==> config.mk <==
export PLATFORM = ihp-sg13g2
export DESIGN_NAME = writeback_stage_flat
export DESIGN_NICKNAME = d
export VERILOG_FILES = /design/src/rtl/writeback_stage_pkg.sv /design/src/rtl/writeback_stage_if.sv /design/src/rtl/writeback_stage_load_align.sv /design/src/rtl/writeback_stage.sv /design/src/flat_wrapper.sv
export SDC_FILE = /design/constraint.sdc
export NUM_CORES = 1
export LEC_CHECK = 0
export BUFFER_PORTS_ARGS = -buffer_cell sg13g2_buf_2
export CAP_MARGIN = 40
export CORE_UTILIZATION = 45
export DETAILED_ROUTE_END_ITERATION = 8
export PLACE_DENSITY_LB_ADDON = 0.05
export RECOVER_POWER = 50
export SYNTH_ARGS = -nofsm -noshare
export SYNTH_HDL_FRONTEND = slang
export SYNTH_HIERARCHICAL = 1
export SYNTH_SLANG_ARGS = --single-unit
==> constraint.sdc <==
create_clock -name clk -period 2.61 [get_ports clk]
set_input_delay 0.1305 -clock clk [delete_from_list [all_inputs] [get_ports clk]]
set_output_delay 0.1305 -clock clk [all_outputs]
set_load 0.01 [all_outputs]
==> src/rtl/writeback_stage_pkg.sv <==
// Shared writeback-stage types: writeback source select and load funct3 codes.
package rv_wb_pkg;

  typedef enum logic [1:0] {
    WB_ALU = 2'd0,
    WB_MEM = 2'd1,
    WB_PC4 = 2'd2
  } wb_sel_e;

  localparam logic [2:0] F3_LB  = 3'b000;
  localparam logic [2:0] F3_LH  = 3'b001;
  localparam logic [2:0] F3_LW  = 3'b010;
  localparam logic [2:0] F3_LBU = 3'b100;
  localparam logic [2:0] F3_LHU = 3'b101;

endpackage

==> src/rtl/writeback_stage_if.sv <==
// MEM->WB handshake/payload plus the register-file, bypass and retire-count outputs.
interface writeback_stage_if #(
  parameter int DWIDTH   = 32,
  parameter int CNTWIDTH = 64
);
  logic                valid;
  logic                stall;
  logic                flush;
  logic [4:0]          rd;
  logic                regwren;
  logic [1:0]          wbsel;
  logic [DWIDTH-1:0]   alu;
  logic [DWIDTH-1:0]   memdata;
  logic [DWIDTH-1:0]   pc;
  logic [2:0]          funct3;

  logic [4:0]          wb_rd;
  logic [DWIDTH-1:0]   wb_data;
  logic                wb_regwren;
  logic                byp_valid;
  logic [4:0]          byp_rd;
  logic [DWIDTH-1:0]   byp_data;
  logic [CNTWIDTH-1:0] retired;

  modport master (
    output valid, stall, flush, rd, regwren, wbsel, alu, memdata, pc, funct3,
    input  wb_rd, wb_data, wb_regwren, byp_valid, byp_rd, byp_data, retired
  );

  modport slave (
    input  valid, stall, flush, rd, regwren, wbsel, alu, memdata, pc, funct3,
    output wb_rd, wb_data, wb_regwren, byp_valid, byp_rd, byp_data, retired
  );
endinterface

==> src/rtl/writeback_stage_load_align.sv <==
// Combinational load formatter: picks byte/half from the raw word and extends it.
module load_align
  import rv_wb_pkg::*;
(
  input  logic [31:0] word,
  input  logic [1:0]  off,
  input  logic [2:0]  funct3,
  output logic [31:0] data
);

  logic [7:0]  byte_sel;
  logic [15:0] half_sel;

  always_comb begin
    byte_sel = 8'h00;
    case (off)
      2'd0: byte_sel = word[7:0];
      2'd1: byte_sel = word[15:8];
      2'd2: byte_sel = word[23:16];
      2'd3: byte_sel = word[31:24];
      default: byte_sel = 8'h00;
    endcase
    // off[0] is ignored for halfwords; misaligned halves read the containing half
    half_sel = off[1] ? word[31:16] : word[15:0];

    data = 32'h0;
    case (funct3)
      F3_LB:   data = {{24{byte_sel[7]}}, byte_sel};
      F3_LH:   data = {{16{half_sel[15]}}, half_sel};
      F3_LW:   data = word;
      F3_LBU:  data = {24'h0, byte_sel};
      F3_LHU:  data = {16'h0, half_sel};
      default: data = 32'h0;
    endcase
  end

endmodule

==> src/rtl/writeback_stage.sv <==
// MEM/WB pipeline register, writeback select, single-write guard and retire counter.
module writeback_stage
  import rv_wb_pkg::*;
#(
  parameter int DWIDTH   = 32,
  parameter int CNTWIDTH = 64
) (
  input  logic              clk,
  input  logic              rst_n,
  writeback_stage_if.slave  bus
);

  logic                valid_q;
  logic                written_q;
  logic [4:0]          rd_q;
  logic                regwren_q;
  logic [1:0]          wbsel_q;
  logic [DWIDTH-1:0]   alu_q;
  logic [DWIDTH-1:0]   memdata_q;
  logic [DWIDTH-1:0]   pc_q;
  logic [2:0]          funct3_q;
  logic [CNTWIDTH-1:0] retired_q;

  logic [31:0]         load_data;
  logic [DWIDTH-1:0]   data_sel;
  logic                byp_live;
  logic                sel_ok;
  logic                wren_out;

  load_align u_load_align (
    .word   (memdata_q[31:0]),
    .off    (alu_q[1:0]),
    .funct3 (funct3_q),
    .data   (load_data)
  );

  always_ff @(posedge clk or negedge rst_n) begin
    if (!rst_n) begin
      valid_q   <= 1'b0;
      written_q <= 1'b0;
      rd_q      <= '0;
      regwren_q <= 1'b0;
      wbsel_q   <= '0;
      alu_q     <= '0;
      memdata_q <= '0;
      pc_q      <= '0;
      funct3_q  <= '0;
      retired_q <= '0;
    end else begin
      if (!bus.stall) begin
        if (bus.flush) begin
          valid_q <= 1'b0;
        end else begin
          valid_q   <= bus.valid;
          rd_q      <= bus.rd;
          regwren_q <= bus.regwren;
          wbsel_q   <= bus.wbsel;
          alu_q     <= bus.alu;
          memdata_q <= bus.memdata;
          pc_q      <= bus.pc;
          funct3_q  <= bus.funct3;
        end
      end

      // Remember a write already issued while stalled so it is not repeated
      if (bus.stall) begin
        written_q <= written_q | wren_out;
      end else begin
        written_q <= 1'b0;
      end

      if (valid_q && !bus.stall) begin
        retired_q <= retired_q + CNTWIDTH'(1);
      end
    end
  end

  always_comb begin
    data_sel = '0;
    sel_ok   = 1'b1;
    case (wbsel_q)
      WB_ALU:  data_sel = alu_q;
      WB_MEM:  data_sel = DWIDTH'(load_data);
      WB_PC4:  data_sel = pc_q + DWIDTH'(4);
      default: begin
        data_sel = '0;
        sel_ok   = 1'b0;
      end
    endcase
  end

  assign byp_live = valid_q & regwren_q & (rd_q != 5'd0);
  assign wren_out = byp_live & ~written_q & sel_ok;

  assign bus.wb_rd      = rd_q;
  assign bus.wb_data    = data_sel;
  assign bus.wb_regwren = wren_out;
  assign bus.byp_valid  = byp_live;
  assign bus.byp_rd     = rd_q;
  assign bus.byp_data   = data_sel;
  assign bus.retired    = retired_q;

endmodule

==> src/flat_wrapper.sv <==
// flat-port wrapper written by rule: the top's interface ports become plain ports
module writeback_stage_flat import rv_wb_pkg::*;
#(
  parameter int DWIDTH   = 32,
  parameter int CNTWIDTH = 64
)
  (clk, rst_n, bus_valid, bus_stall, bus_flush, bus_rd, bus_regwren, bus_wbsel, bus_alu, bus_memdata, bus_pc, bus_funct3, bus_wb_rd, bus_wb_data, bus_wb_regwren, bus_byp_valid, bus_byp_rd, bus_byp_data, bus_retired);
  writeback_stage_if #(.DWIDTH(DWIDTH), .CNTWIDTH(CNTWIDTH)) bus_i ();
  input  logic clk;
  input  logic rst_n;
  input wire logic [$bits(bus_i.valid)-1:0] bus_valid;
  input wire logic [$bits(bus_i.stall)-1:0] bus_stall;
  input wire logic [$bits(bus_i.flush)-1:0] bus_flush;
  input wire logic [$bits(bus_i.rd)-1:0] bus_rd;
  input wire logic [$bits(bus_i.regwren)-1:0] bus_regwren;
  input wire logic [$bits(bus_i.wbsel)-1:0] bus_wbsel;
  input wire logic [$bits(bus_i.alu)-1:0] bus_alu;
  input wire logic [$bits(bus_i.memdata)-1:0] bus_memdata;
  input wire logic [$bits(bus_i.pc)-1:0] bus_pc;
  input wire logic [$bits(bus_i.funct3)-1:0] bus_funct3;
  output wire logic [$bits(bus_i.wb_rd)-1:0] bus_wb_rd;
  output wire logic [$bits(bus_i.wb_data)-1:0] bus_wb_data;
  output wire logic [$bits(bus_i.wb_regwren)-1:0] bus_wb_regwren;
  output wire logic [$bits(bus_i.byp_valid)-1:0] bus_byp_valid;
  output wire logic [$bits(bus_i.byp_rd)-1:0] bus_byp_rd;
  output wire logic [$bits(bus_i.byp_data)-1:0] bus_byp_data;
  output wire logic [$bits(bus_i.retired)-1:0] bus_retired;
  assign bus_i.valid = bus_valid;
  assign bus_i.stall = bus_stall;
  assign bus_i.flush = bus_flush;
  assign bus_i.rd = bus_rd;
  assign bus_i.regwren = bus_regwren;
  assign bus_i.wbsel = bus_wbsel;
  assign bus_i.alu = bus_alu;
  assign bus_i.memdata = bus_memdata;
  assign bus_i.pc = bus_pc;
  assign bus_i.funct3 = bus_funct3;
  assign bus_wb_rd = bus_i.wb_rd;
  assign bus_wb_data = bus_i.wb_data;
  assign bus_wb_regwren = bus_i.wb_regwren;
  assign bus_byp_valid = bus_i.byp_valid;
  assign bus_byp_rd = bus_i.byp_rd;
  assign bus_byp_data = bus_i.byp_data;
  assign bus_retired = bus_i.retired;
  writeback_stage #(.DWIDTH(DWIDTH), .CNTWIDTH(CNTWIDTH)) u_core (.clk(clk), .rst_n(rst_n), .bus(bus_i));
endmodule
==> metrics.md, run 1 <==
| Metric | Value |
|---|---|
| Status | finished, violations left |
| Failing checks | fanout limit |
| Clock Skew | 0.00318 ns |
| CTS Buffer Depth | 3 |
| Number of remaining DRC errors | 0 |
| DRT antenna net count | 0 |
| CTS tree | built |
| Worst reg-to-reg path cell count | 6 |
| Share of cells above drive strength 1 | 0.188 |
| Most frequent cells in the layout | buf_2, dfrbpq_1, buf_1, mux2_1, dlygate4sd3_1 |
| GRT Util Overall | 0.101 |
| Die H | 226 µm |
| Setup Buffers After CTS | 0 |
| Final Hold Fails | 0 |
| CTS Hold Bufs | 110 |
| Fmax | ~460 MHz |
| Pins over their slew limit | 0 |
| CP max FO | 7 |
| Routed WL | 39,700 µm |
| Psw | 0.00164 W |
| CP Class | flop to output port |
| Critical path, cell by cell | and4_1 -> nand4_1 -> nor4_1 -> mux2_1 -> o21ai_1 -> buf_2 |
| Post-synthesis cell type count | 34 |
| Slew Limit Headroom | 0.793 |
| Final Cycle Share | 0.828 |
| Synth Warn # | 5 |
| RSZ-0062 raised after global routing | false |
| Crit path launch type | flop |
| Via count | 7,689 |
| Hold Path Depth | 3 |
| Reg power frac | 0.510 |
| Min-Delay Endpoint | u_core/alu_q[2]$_DFFE_PN0P_ |
| WL/cell | between 30 and 40 µm |
| Drt pass-1 iters | 4 |
| Hold_ws | 0.0893 ns |
| Chip width | 226 µm |
| Synthesized flop and latch total | 173 |
| Synth top area cells | dfrbpq_1, mux2_1, xnor2_1, buf_1, nand2_1 |
| Max-fanout violation count | 1 |
| Cell taking the most area after synthesis | dfrbpq_1 |
| Mean Syn Cell Area | 18.5 µm² |
| Metal2 wire length | 22,000 µm |
| Initial antenna violation count | 0 |
| Max_cap viols | 0 |
| WP data arrival | 2.03 ns |
| CP max-delay cell | nor4_1 |
| Required @ worst endpoint | roughly 2.5 ns |
| Worst path depth | 6 |
| Seq/Total Area, Yosys | 0.515 |
| I/O pin count | roughly 250 |
| Number of global-route vias before repair | 8,108 |
| Fin area | 0.0218 mm² |
| Gr ovfl total | 0 |
| HP Start | bus_flush |
| Cell count after synthesis | 888 |
| Clock period minus worst slack | 2.16 ns |
| Quantity of I/O buffers inserted on ports | around 250 |
| Clock slew at reported path FFs | 0.03 ns |
| Root buf cell | buf_8 |
| Cell area power density | 363 mW/mm² |
| Register-to-register setup slack | between 0.6 and 0.7 ns |
| Main synth FF type | dfrbpq_1 |
| N_diodes | 0 |
| Nets | around 1,400 |
| CTS sink cnt | approximately 170 |
| Syn Nets | 1,000 |
| Effective utilization at floorplan | 0.457 |
| Largest net degree at the start of global routing | 17 |
| VDD IR max | 8700 µV |
| Clk Latency, worst-skew pair | 0.37 ns |
| Final setup viols | 0 |
| Post-Syn Area | approximately 0.016 mm² |
| Area growth, synth to finish | 32.5% |
| Vias/cell | 5.91 |
| Core Area | 0.0360 mm² |
| Crit path max-delay family | simple AND/OR/NAND/NOR gates |
| Hpwl dp | 30,700 µm |
| Placer Congestion | 0.577 |
| Post-Place Cell Area | around 0.019 mm² |
| Sw frac | 0.207 |
| H-tree levels | 5 |
| WL Metal4 | roughly 380 µm |
| First-pass GRT wire length | 58,900 µm |
| P_int | 0.00628 W |
| Yosys top cell area share | 0.515 |
| Hold Path Class | primary input to flop |
| Worst r2r dst | u_core/bus.retired[50]$_DFFE_PN0P_ |
| Max stage delay on crit path | 0.36 ns |
| Metal3 Wirelength | 17,300 µm |
| CP bufs+invs | 1 |
| Crit end category | output port |
| Clk pwr share | 0.342 |
| Initial DRC count | 451 |
| Leakage | 1050 nW |
| R2R Path Start | u_core/bus.retired[33]$_DFFE_PN0P_ |
| Worst slew pin tran | 0.518 ns |
| Combinational Power Share | 0.148 |
| Sum Neg Setup Slack | 0 ns |
| Cts bufs inserted | between 40 and 50 |
| Die area | 0.0512 mm² |
| Tap Cells | 0 |
| Commonest non-fill, non-tap cell in the layout | buf_2 |
| Cell Rows | 50 |
| Post_cts resized | 0 |
-- cell type report --
class                           count  area [µm²]
Clock buffer                       49        1500
Timing Repair Buffer              442        4530
Clock inverter                     13        70.8
Inverter                           51         278
Fill cell                        1861       14200
Sequential cell                   173        8480
Multi-Input combinational cell    572        6950
-- per-stage QoR --
| stage | cells | setup slack, ns | total power, W | utilization |
|---|---|---|---|---|
| global placement | 1128 | 0.729 | 0.00513 | 0.516 |
| finish | 1300 | 0.448 | 0.00791 | 0.606 |
| CTS | 1300 | 0.424 | 0.00795 | 0.609 |
| detailed placement | 1128 | 0.640 | 0.00513 | 0.516 |
| global route | 1300 | 0.277 | 0.00818 | 0.606 |
| floorplan | 888 | 1.08 | 0.00465 | - |
-- worst max-delay path by stage --
stage	from	endpoint	slack, ns
after floorplan	u_core/pc_q[3]$_DFFE_PN0P_	bus_wb_data[30]	1.08
after global placement	u_core/bus.retired[33]$_DFFE_PN0P_	u_core/bus.retired[50]$_DFFE_PN0P_	0.73
after detailed placement	u_core/bus.retired[33]$_DFFE_PN0P_	u_core/bus.retired[47]$_DFFE_PN0P_	0.64
after CTS	u_core/pc_q[2]$_DFFE_PN0P_	bus_wb_data[30]	0.42
after global routing	u_core/pc_q[2]$_DFFE_PN0P_	bus_wb_data[31]	0.28
final	u_core/pc_q[2]$_DFFE_PN0P_	bus_byp_data[30]	0.45
-- worst reg2reg max path: stages, from the launching register on --
cell and delay, ns:
dfrbpq_1 0.22, nand4_1 0.33, nor4_1 0.27, nand4_1 0.51, buf_2 0.26, nor3_1 0.13
xor2_1 0.13
-- synth_stat cells (26+ instances only) --
| cell | number |
|---|---|
| nand4_1 | 28 |
| xnor2_1 | 41 |
| inv_1 | 51 |
| nand3_1 | 42 |
| buf_1 | 76 |
| nor2_1 | 26 |
| dfrbpq_1 | 173 |
| xor2_1 | 36 |
| mux2_1 | 120 |
| a22oi_1 | 29 |
| o21ai_1 | 55 |
| nand2_1 | 73 |
-- sequential cells by signal (all words and copies together) (netlist names) --
register and cells:
u_core/valid_q 1, u_core/wbsel_q 2, u_core/bus.retired 64, u_core/funct3_q 3, u_core/pc_q 32, u_core/bus.byp_rd 5
u_core/memdata_q 32, u_core/alu_q 32, u_core/regwren_q 1, u_core/written_q 1
-- power by group through the flow --
stage	logic (W)	clock network, W	registers (W)
after CTS	0.00118	0.00273	0.00403
after global routing	0.00127	0.00285	0.00406
after global placement	0.00107	0	0.00405
after floorplan	0.000655	0	0.00399
after detailed placement	0.00107	0	0.00406
final	0.00117	0.00271	0.00403
-- per-layer routing --
| layer | part of all wire | up-vias | track usage |
|---|---|---|---|
| Metal5 | 0 | - | 0 |
| Metal4 | 0.0096 | 0 | 0 |
| Metal3 | 0.44 | 82 | 0.156 |
| Metal2 | 0.55 | 3607 | 0.258 |
| Metal1 | - | 4000 | - |
-- logic make-up after synthesis --
family	Yosys count	share of synthesized area
simple gates	277	0.163
compound gates	97	0.0570
flops	173	0.515
mux	121	0.135
buf+inv	143	0.0632
xor+xnor	77	0.0679
Power figures use the tool's default switching activity.
==> run 2: changes to the inputs <==
==> constraint.sdc (replaced) <==
create_clock -name clk -period 2 [get_ports clk]
set_input_delay 0.1 -clock clk [delete_from_list [all_inputs] [get_ports clk]]
set_output_delay 0.1 -clock clk [all_outputs]
set_load 0.01 [all_outputs]
==> run 2 against run 1 <==
Effect of this change: the flow still finishes with violations (fanout limit); clock skew increased by 0.0024 ns; via count up 1.8%; global-route usage grew 0.083 points; final cell count rose by 1.5%; sequential cell count stayed put; sequential power increased by 31%; sequential share of layout area down 0.43 points; clock power up 31%; final area rose by 1.1%; worst setup slack lost 0.33 ns; core utilization is 0.69 points higher; critical path type unchanged; critical endpoint is now bus_byp_data[19].
==> metrics.md, run 2 (same netlist as run 1, synthesis figures left out) <==
| Metric | Value |
|---|---|
| Post-Place Cell Area | 0.0187 mm² |
| Final Hold Fails | 0 |
| CTS Buffer Depth | 3 |
| VDD IR max | 8390 µV |
| Cell Rows | 50 |
| Gr ovfl total | 0 |
| Clock Skew | between 0.005 and 0.006 ns |
| Initial DRC count | 310 |
| Final Cycle Share | 0.941 |
| CP Class | flop to output port |
| # fillers | 1,866 |
| GRT Util Overall | 0.102 |
| Via count | just under 8,000 |
| Final setup viols | 0 |
| Sum Neg Setup Slack | 0 ns |
| Share of cells above drive strength 1 | 0.198 |
| Most frequent cells in the layout | buf_2, dfrbpq_1, buf_1, mux2_1, dlygate4sd3_1 |
| Crit path launch type | flop |
| Hold Path Depth | 3 |
| RSZ-0062 raised after global routing | false |
| Die H | 226 µm |
| WL Metal4 | 834 µm |
| Largest net degree at the start of global routing | 17 |
| Leakage | 1030 nW |
| Placer Congestion | 0.576 |
| Clock period minus worst slack | 1.88 ns |
| Power Total | 0.0104 W |
| Fin area | 0.0221 mm² |
| N_diodes | 0 |
| WP data arrival | 1.78 ns |
| Root buf cell | buf_8 |
| Worst slew pin tran | ~0.58 ns |
| Pins over their slew limit | 0 |
| Effective utilization at floorplan | 0.457 |
| Clock slew at reported path FFs | roughly 0.030 ns |
| Chip width | 226 µm |
| Failing checks | fanout limit |
| Commonest non-fill, non-tap cell in the layout | buf_2 |
| Tap Cells | 0 |
| CP max FO | 6 |
| Area growth, synth to finish | 34.0% |
| Quantity of I/O buffers inserted on ports | 251 |
| Status | finished, violations left |
| Drt pass-1 iters | 5 |
| Vias/cell | 5.94 |
| Crit end category | output port |
| DRT antenna net count | 0 |
| Routed WL | 39,800 µm |
| CTS tree | built |
| Cts bufs inserted | 49 |
| Number of remaining DRC errors | 0 |
| WL/cell | 30.2 µm |
| H-tree levels | 5 |
| Die area | 0.0512 mm² |
| Hold Path Class | primary input to flop |
| First-pass GRT wire length | between 50,000 and 60,000 µm |
| Max-fanout violation count | 1 |
| Slew Limit Headroom | 0.769 |
| Nets | 1,420 |
| Number of global-route vias before repair | 8,235 |
| Core Area | 0.0360 mm² |
| Hold_ws | 0.166 ns |
| Max_cap viols | 0 |
| Max reg flops | 64 |
| Cell area power density | 470 mW/mm² |
| Required @ worst endpoint | ~1.9 ns |
| Metal2 wire length | 21,700 µm |
| Initial antenna violation count | 0 |
| Metal3 Wirelength | 17,300 µm |
| Clk Latency, worst-skew pair | 0.37 ns |
| Hpwl dp | 31,000 µm |
| Fmax | 531 MHz |
| CTS sink cnt | ~170 |
| Worst reg-to-reg path cell count | 6 |
| I/O pin count | 252 |
## run 2: changes by cell type in the layout (fill, tap and decap cells not counted), sizes merged
cell | previous run | this run
dlygate4sd3 | 110 | 111
buf | 381 | 399
## run 2: where the power goes
| part | internal, W | total [W] | switching, W |
|---|---|---|---|
| clock network | 0.00239 | 0.00356 | 0.00116 |
| logic | 0.000778 | 0.00154 | 0.000762 |
| registers | 0.00504 | 0.00526 | 0.000225 |
| total | 0.00821 | 0.0104 | 0.00215 |
## run 2: path summary, 6_finish.rpt
path / endpoint / slack [ns] / startpoint
setup / recovery: bus_byp_data[19] / 0.12 / u_core/pc_q[2]$_DFFE_PN0P_
max in group asynchronous: u_core/bus.retired[10]$_DFFE_PN0P_ / 0.76 / rst_n
hold reg to reg: u_core/bus.retired[63]$_DFFE_PN0P_ / 0.28 / u_core/bus.retired[63]$_DFFE_PN0P_
setup reg to reg: u_core/bus.retired[50]$_DFFE_PN0P_ / 0.33 / u_core/bus.retired[6]$_DFFE_PN0P_
hold / removal: u_core/pc_q[4]$_DFFE_PN0P_ / 0.17 / bus_flush
min in group asynchronous: u_core/bus.retired[51]$_DFFE_PN0P_ / 0.46 / rst_n
## run 2: through the flow
step | setup slack, ns | cells | util
detailed placement | 0.306 | 1140 | 0.520
global route | 0.000347 | 1319 | 0.612
CTS | 0.0492 | 1313 | 0.615
global placement | 0.331 | 1140 | 0.520
finish | 0.118 | 1319 | 0.612
floorplan | 0.497 | 888 | -
## run 2: cell type report
class	instances	area, µm²	share of cell area
sequential	173	8480	0.384
multi-input combinational	572	6970	0.316
timing repair buffer	461	4750	0.216
clock buffer	49	1500	0.0682
inverter	51	278	0.0126
clock inverter	13	70.8	0.00321
## run 2: routing by layer
| layer | up-vias | track usage | part of all wire |
|---|---|---|---|
| Metal5 | - | 0 | 0 |
| Metal3 | 118 | 0.158 | 0.43 |
| Metal2 | 3664 | 0.258 | 0.55 |
| Metal1 | 4047 | - | - |
| Metal4 | 0 | 0.000684 | 0.021 |
## run 2: what timing repair did
item	CTS	global route
hold buffers	111	0
gates resized for setup	1	6
cloned	0	0
pin swaps	0	3
setup endpoints to repair	4	32
endpoints found under the hold margin	113	0
setup buffers	0	6
## run 2: critical path, stage by stage, from the launching register on
cell      delay, ns
dfrbpq_1       0.23
and4_2         0.23
nand4_1        0.21
buf_2          0.16
nor4_1         0.20
xnor2_1        0.11
o21ai_1        0.14
buf_2          0.13
==> run 3: changes to the inputs <==
==> constraint.sdc (replaced) <==
create_clock -name clk -period 2.05 [get_ports clk]
set_input_delay 0.3075 -clock clk [delete_from_list [all_inputs] [get_ports clk]]
set_output_delay 0.3075 -clock clk [all_outputs]
set_load 0.01 [all_outputs]
==> run 3 against run 2 <==
Effect of this change: the flow still finishes with violations (fanout limit); global-route usage decreased by 0.33 points; clock-buffer cell count unchanged; non-clock buffer count fell by 96; core utilization decreased by 4.2 points.
==> metrics.md, run 3 (same netlist as run 1, synthesis figures left out) <==
| Metric | Value |
|---|---|
| Status | finished, violations left |
| Failing checks | fanout limit |
| Initial DRC count | around 430 |
| Combinational Power Share | 0.142 |
| Cts bufs inserted | between 40 and 50 |
| Worst slew pin tran | 0.381 ns |
| Clock Skew | 0.00525 ns |
| CTS Buffer Depth | 3 |
| Final Hold Fails | 0 |
| Share of cells above drive strength 1 | 0.282 |
| Pins over their slew limit | 0 |
| Power Total | 0.0100 W |
| Quantity of I/O buffers inserted on ports | 251 |
| Vias/cell | 6.07 |
| Die area | 0.0512 mm² |
| VDD IR max | 7820 µV |
| Effective utilization at floorplan | 0.457 |
| Routed WL | 38,900 µm |
| Most frequent cells in the layout | buf_2, dfrbpq_1, mux2_1, buf_1, nand2_1 |
| GRT Util Overall | 0.0984 |
| CP Class | flop to output port |
| Initial antenna violation count | 0 |
| Clock period minus worst slack | between 2 and 2.5 ns |
| Max reg flops | 64 |
| CP max FO | 7 |
| Required @ worst endpoint | 1.74 ns |
| Via count | approximately 7,400 |
| Number of global-route vias before repair | 7,794 |
| Reg power frac | 0.512 |
| Max_cap viols | 0 |
| Area growth, synth to finish | 24.8% |
| Crit path from | u_core/alu_q[1]$_DFFE_PN0P_ |
| Max-fanout violation count | 1 |
| Placer Congestion | 0.579 |
| Die H | 226 µm |
| Number of remaining DRC errors | 0 |
| H-tree levels | 5 |
| Sw frac | 0.208 |
| Clk pwr share | 0.345 |
| DRT antenna net count | 0 |
| Drt pass-1 iters | 5 |
| Cell area power density | about 490 mW/mm² |
| Leakage | roughly 1100 nW |
| Sum Neg Setup Slack | 0 ns |
| Final Cycle Share | 0.986 |
| CTS tree | built |
| P_int | 0.00794 W |
| Largest net degree at the start of global routing | 17 |
| Chip width | 226 µm |
| CTS Hold Bufs | 0 |
| Crit end category | output port |
| WL/cell | 31.8 µm |
| HP Start | bus_rd[2] |
| Fin area | 0.0205 mm² |
| Hold Path Class | primary input to flop |
| Nets | 1,324 |
| Crit path launch type | flop |
| First-pass GRT wire length | 57,100 µm |
| I/O pin count | 252 |
| Root buf cell | buf_8 |
| Post-Place Cell Area | 0.0188 mm² |
| Cell count after placement | 1,136 |
| Commonest non-fill, non-tap cell in the layout | buf_2 |
| Cell Rows | 50 |
| Hpwl dp | 30,900 µm |
| RSZ-0062 raised after global routing | true |
| CTS sink cnt | 173 |
| Psw | roughly 0.0021 W |
| N_diodes | 0 |
| R2R Path Start | u_core/bus.retired[0]$_DFFE_PN0P_ |
| Finished Layout Cells | ~1,200 |
| Gr ovfl total | 0 |
| Clk Latency, worst-skew pair | 0.37 ns |
| Final worst setup slack | around 0.03 ns |
| Tap Cells | 0 |
| Pre-CTS worst setup slack | 0.183 ns |
| WP data arrival | 1.71 ns |
| Core Area | 0.0360 mm² |
| Fmax | 495 MHz |
| # fillers | 1,975 |
| Slew Limit Headroom | 0.848 |
| Final setup viols | 0 |
| Clock slew at reported path FFs | 0.03 ns |
==> run 3: final cells by class <==
type / count / area, µm² / share of cell area
Clock buffer: 49 / 1500 / 0.0732
Clock inverter: 13 / 70.8 / 0.00344
Multi-Input combinational cell: 572 / 7040 / 0.343
Inverter: 51 / 278 / 0.0135
Timing Repair Buffer: 365 / 3160 / 0.154
Sequential cell: 173 / 8490 / 0.413
==> run 3: path summary, 6_finish.rpt <==
path / endpoint / slack, ns / depth (start not counted)
setup / recovery: bus_byp_data[24] / 0.03 / 9
hold / removal: u_core/bus.byp_rd[2]$_DFFE_PN0P_ / 0.09 / 3
setup reg to reg: u_core/bus.retired[46]$_DFFE_PN0P_ / 0.34 / 8
hold reg to reg: u_core/bus.retired[63]$_DFFE_PN0P_ / 0.28 / 1
max in group asynchronous: u_core/bus.retired[30]$_DFFE_PN0P_ / 1.04 / 4
min in group asynchronous: u_core/bus.retired[11]$_DFFE_PN0P_ / 0.46 / 2
==> run 3: power groups by stage <==
stage / registers [W] / logic (W) / clock network (W)
after detailed placement: 0.00516 / 0.00139 / 0
after CTS: 0.00513 / 0.00140 / 0.00350
after global placement: 0.00516 / 0.00139 / 0
final: 0.00514 / 0.00143 / 0.00347
after floorplan: 0.00508 / 0.000834 / 0
after global routing: 0.00517 / 0.00155 / 0.00366
==> run 3: timing repair <==
item / 4_1_cts / 5_1_grt
endpoints found under the setup margin: 44 / 48
hold endpoints to repair: 0 / 0
pin swaps: 6 / 18
setup buffers: 3 / 22
gates resized for setup: 9 / 29
==> run 3: layer usage <==
| layer | track usage | wire, µm |
|---|---|---|
| Metal3 | 0.155 | 17200 |
| Metal2 | 0.248 | 20800 |
| Metal4 | 0 | 830 |
| Metal5 | 0 | 0 |
==> run 3: critical path: stages, from the launching register on <==
cell,delay [ns]
dfrbpq_2,0.23
mux2_1,0.19
nor2b_1,0.08
or4_1,0.18
buf_8,0.12
o21ai_1,0.07
mux2_1,0.15
nand2_2,0.05
nand3_1,0.13
buf_2,0.13
==> run 3: per-stage QoR <==
stage	utilization	hold slack, ns
finish	0.570	0.0934
CTS	0.567	0.0703
global route	0.570	0.0715
floorplan	-	0.262
global placement	0.521	0.268
detailed placement	0.521	0.271
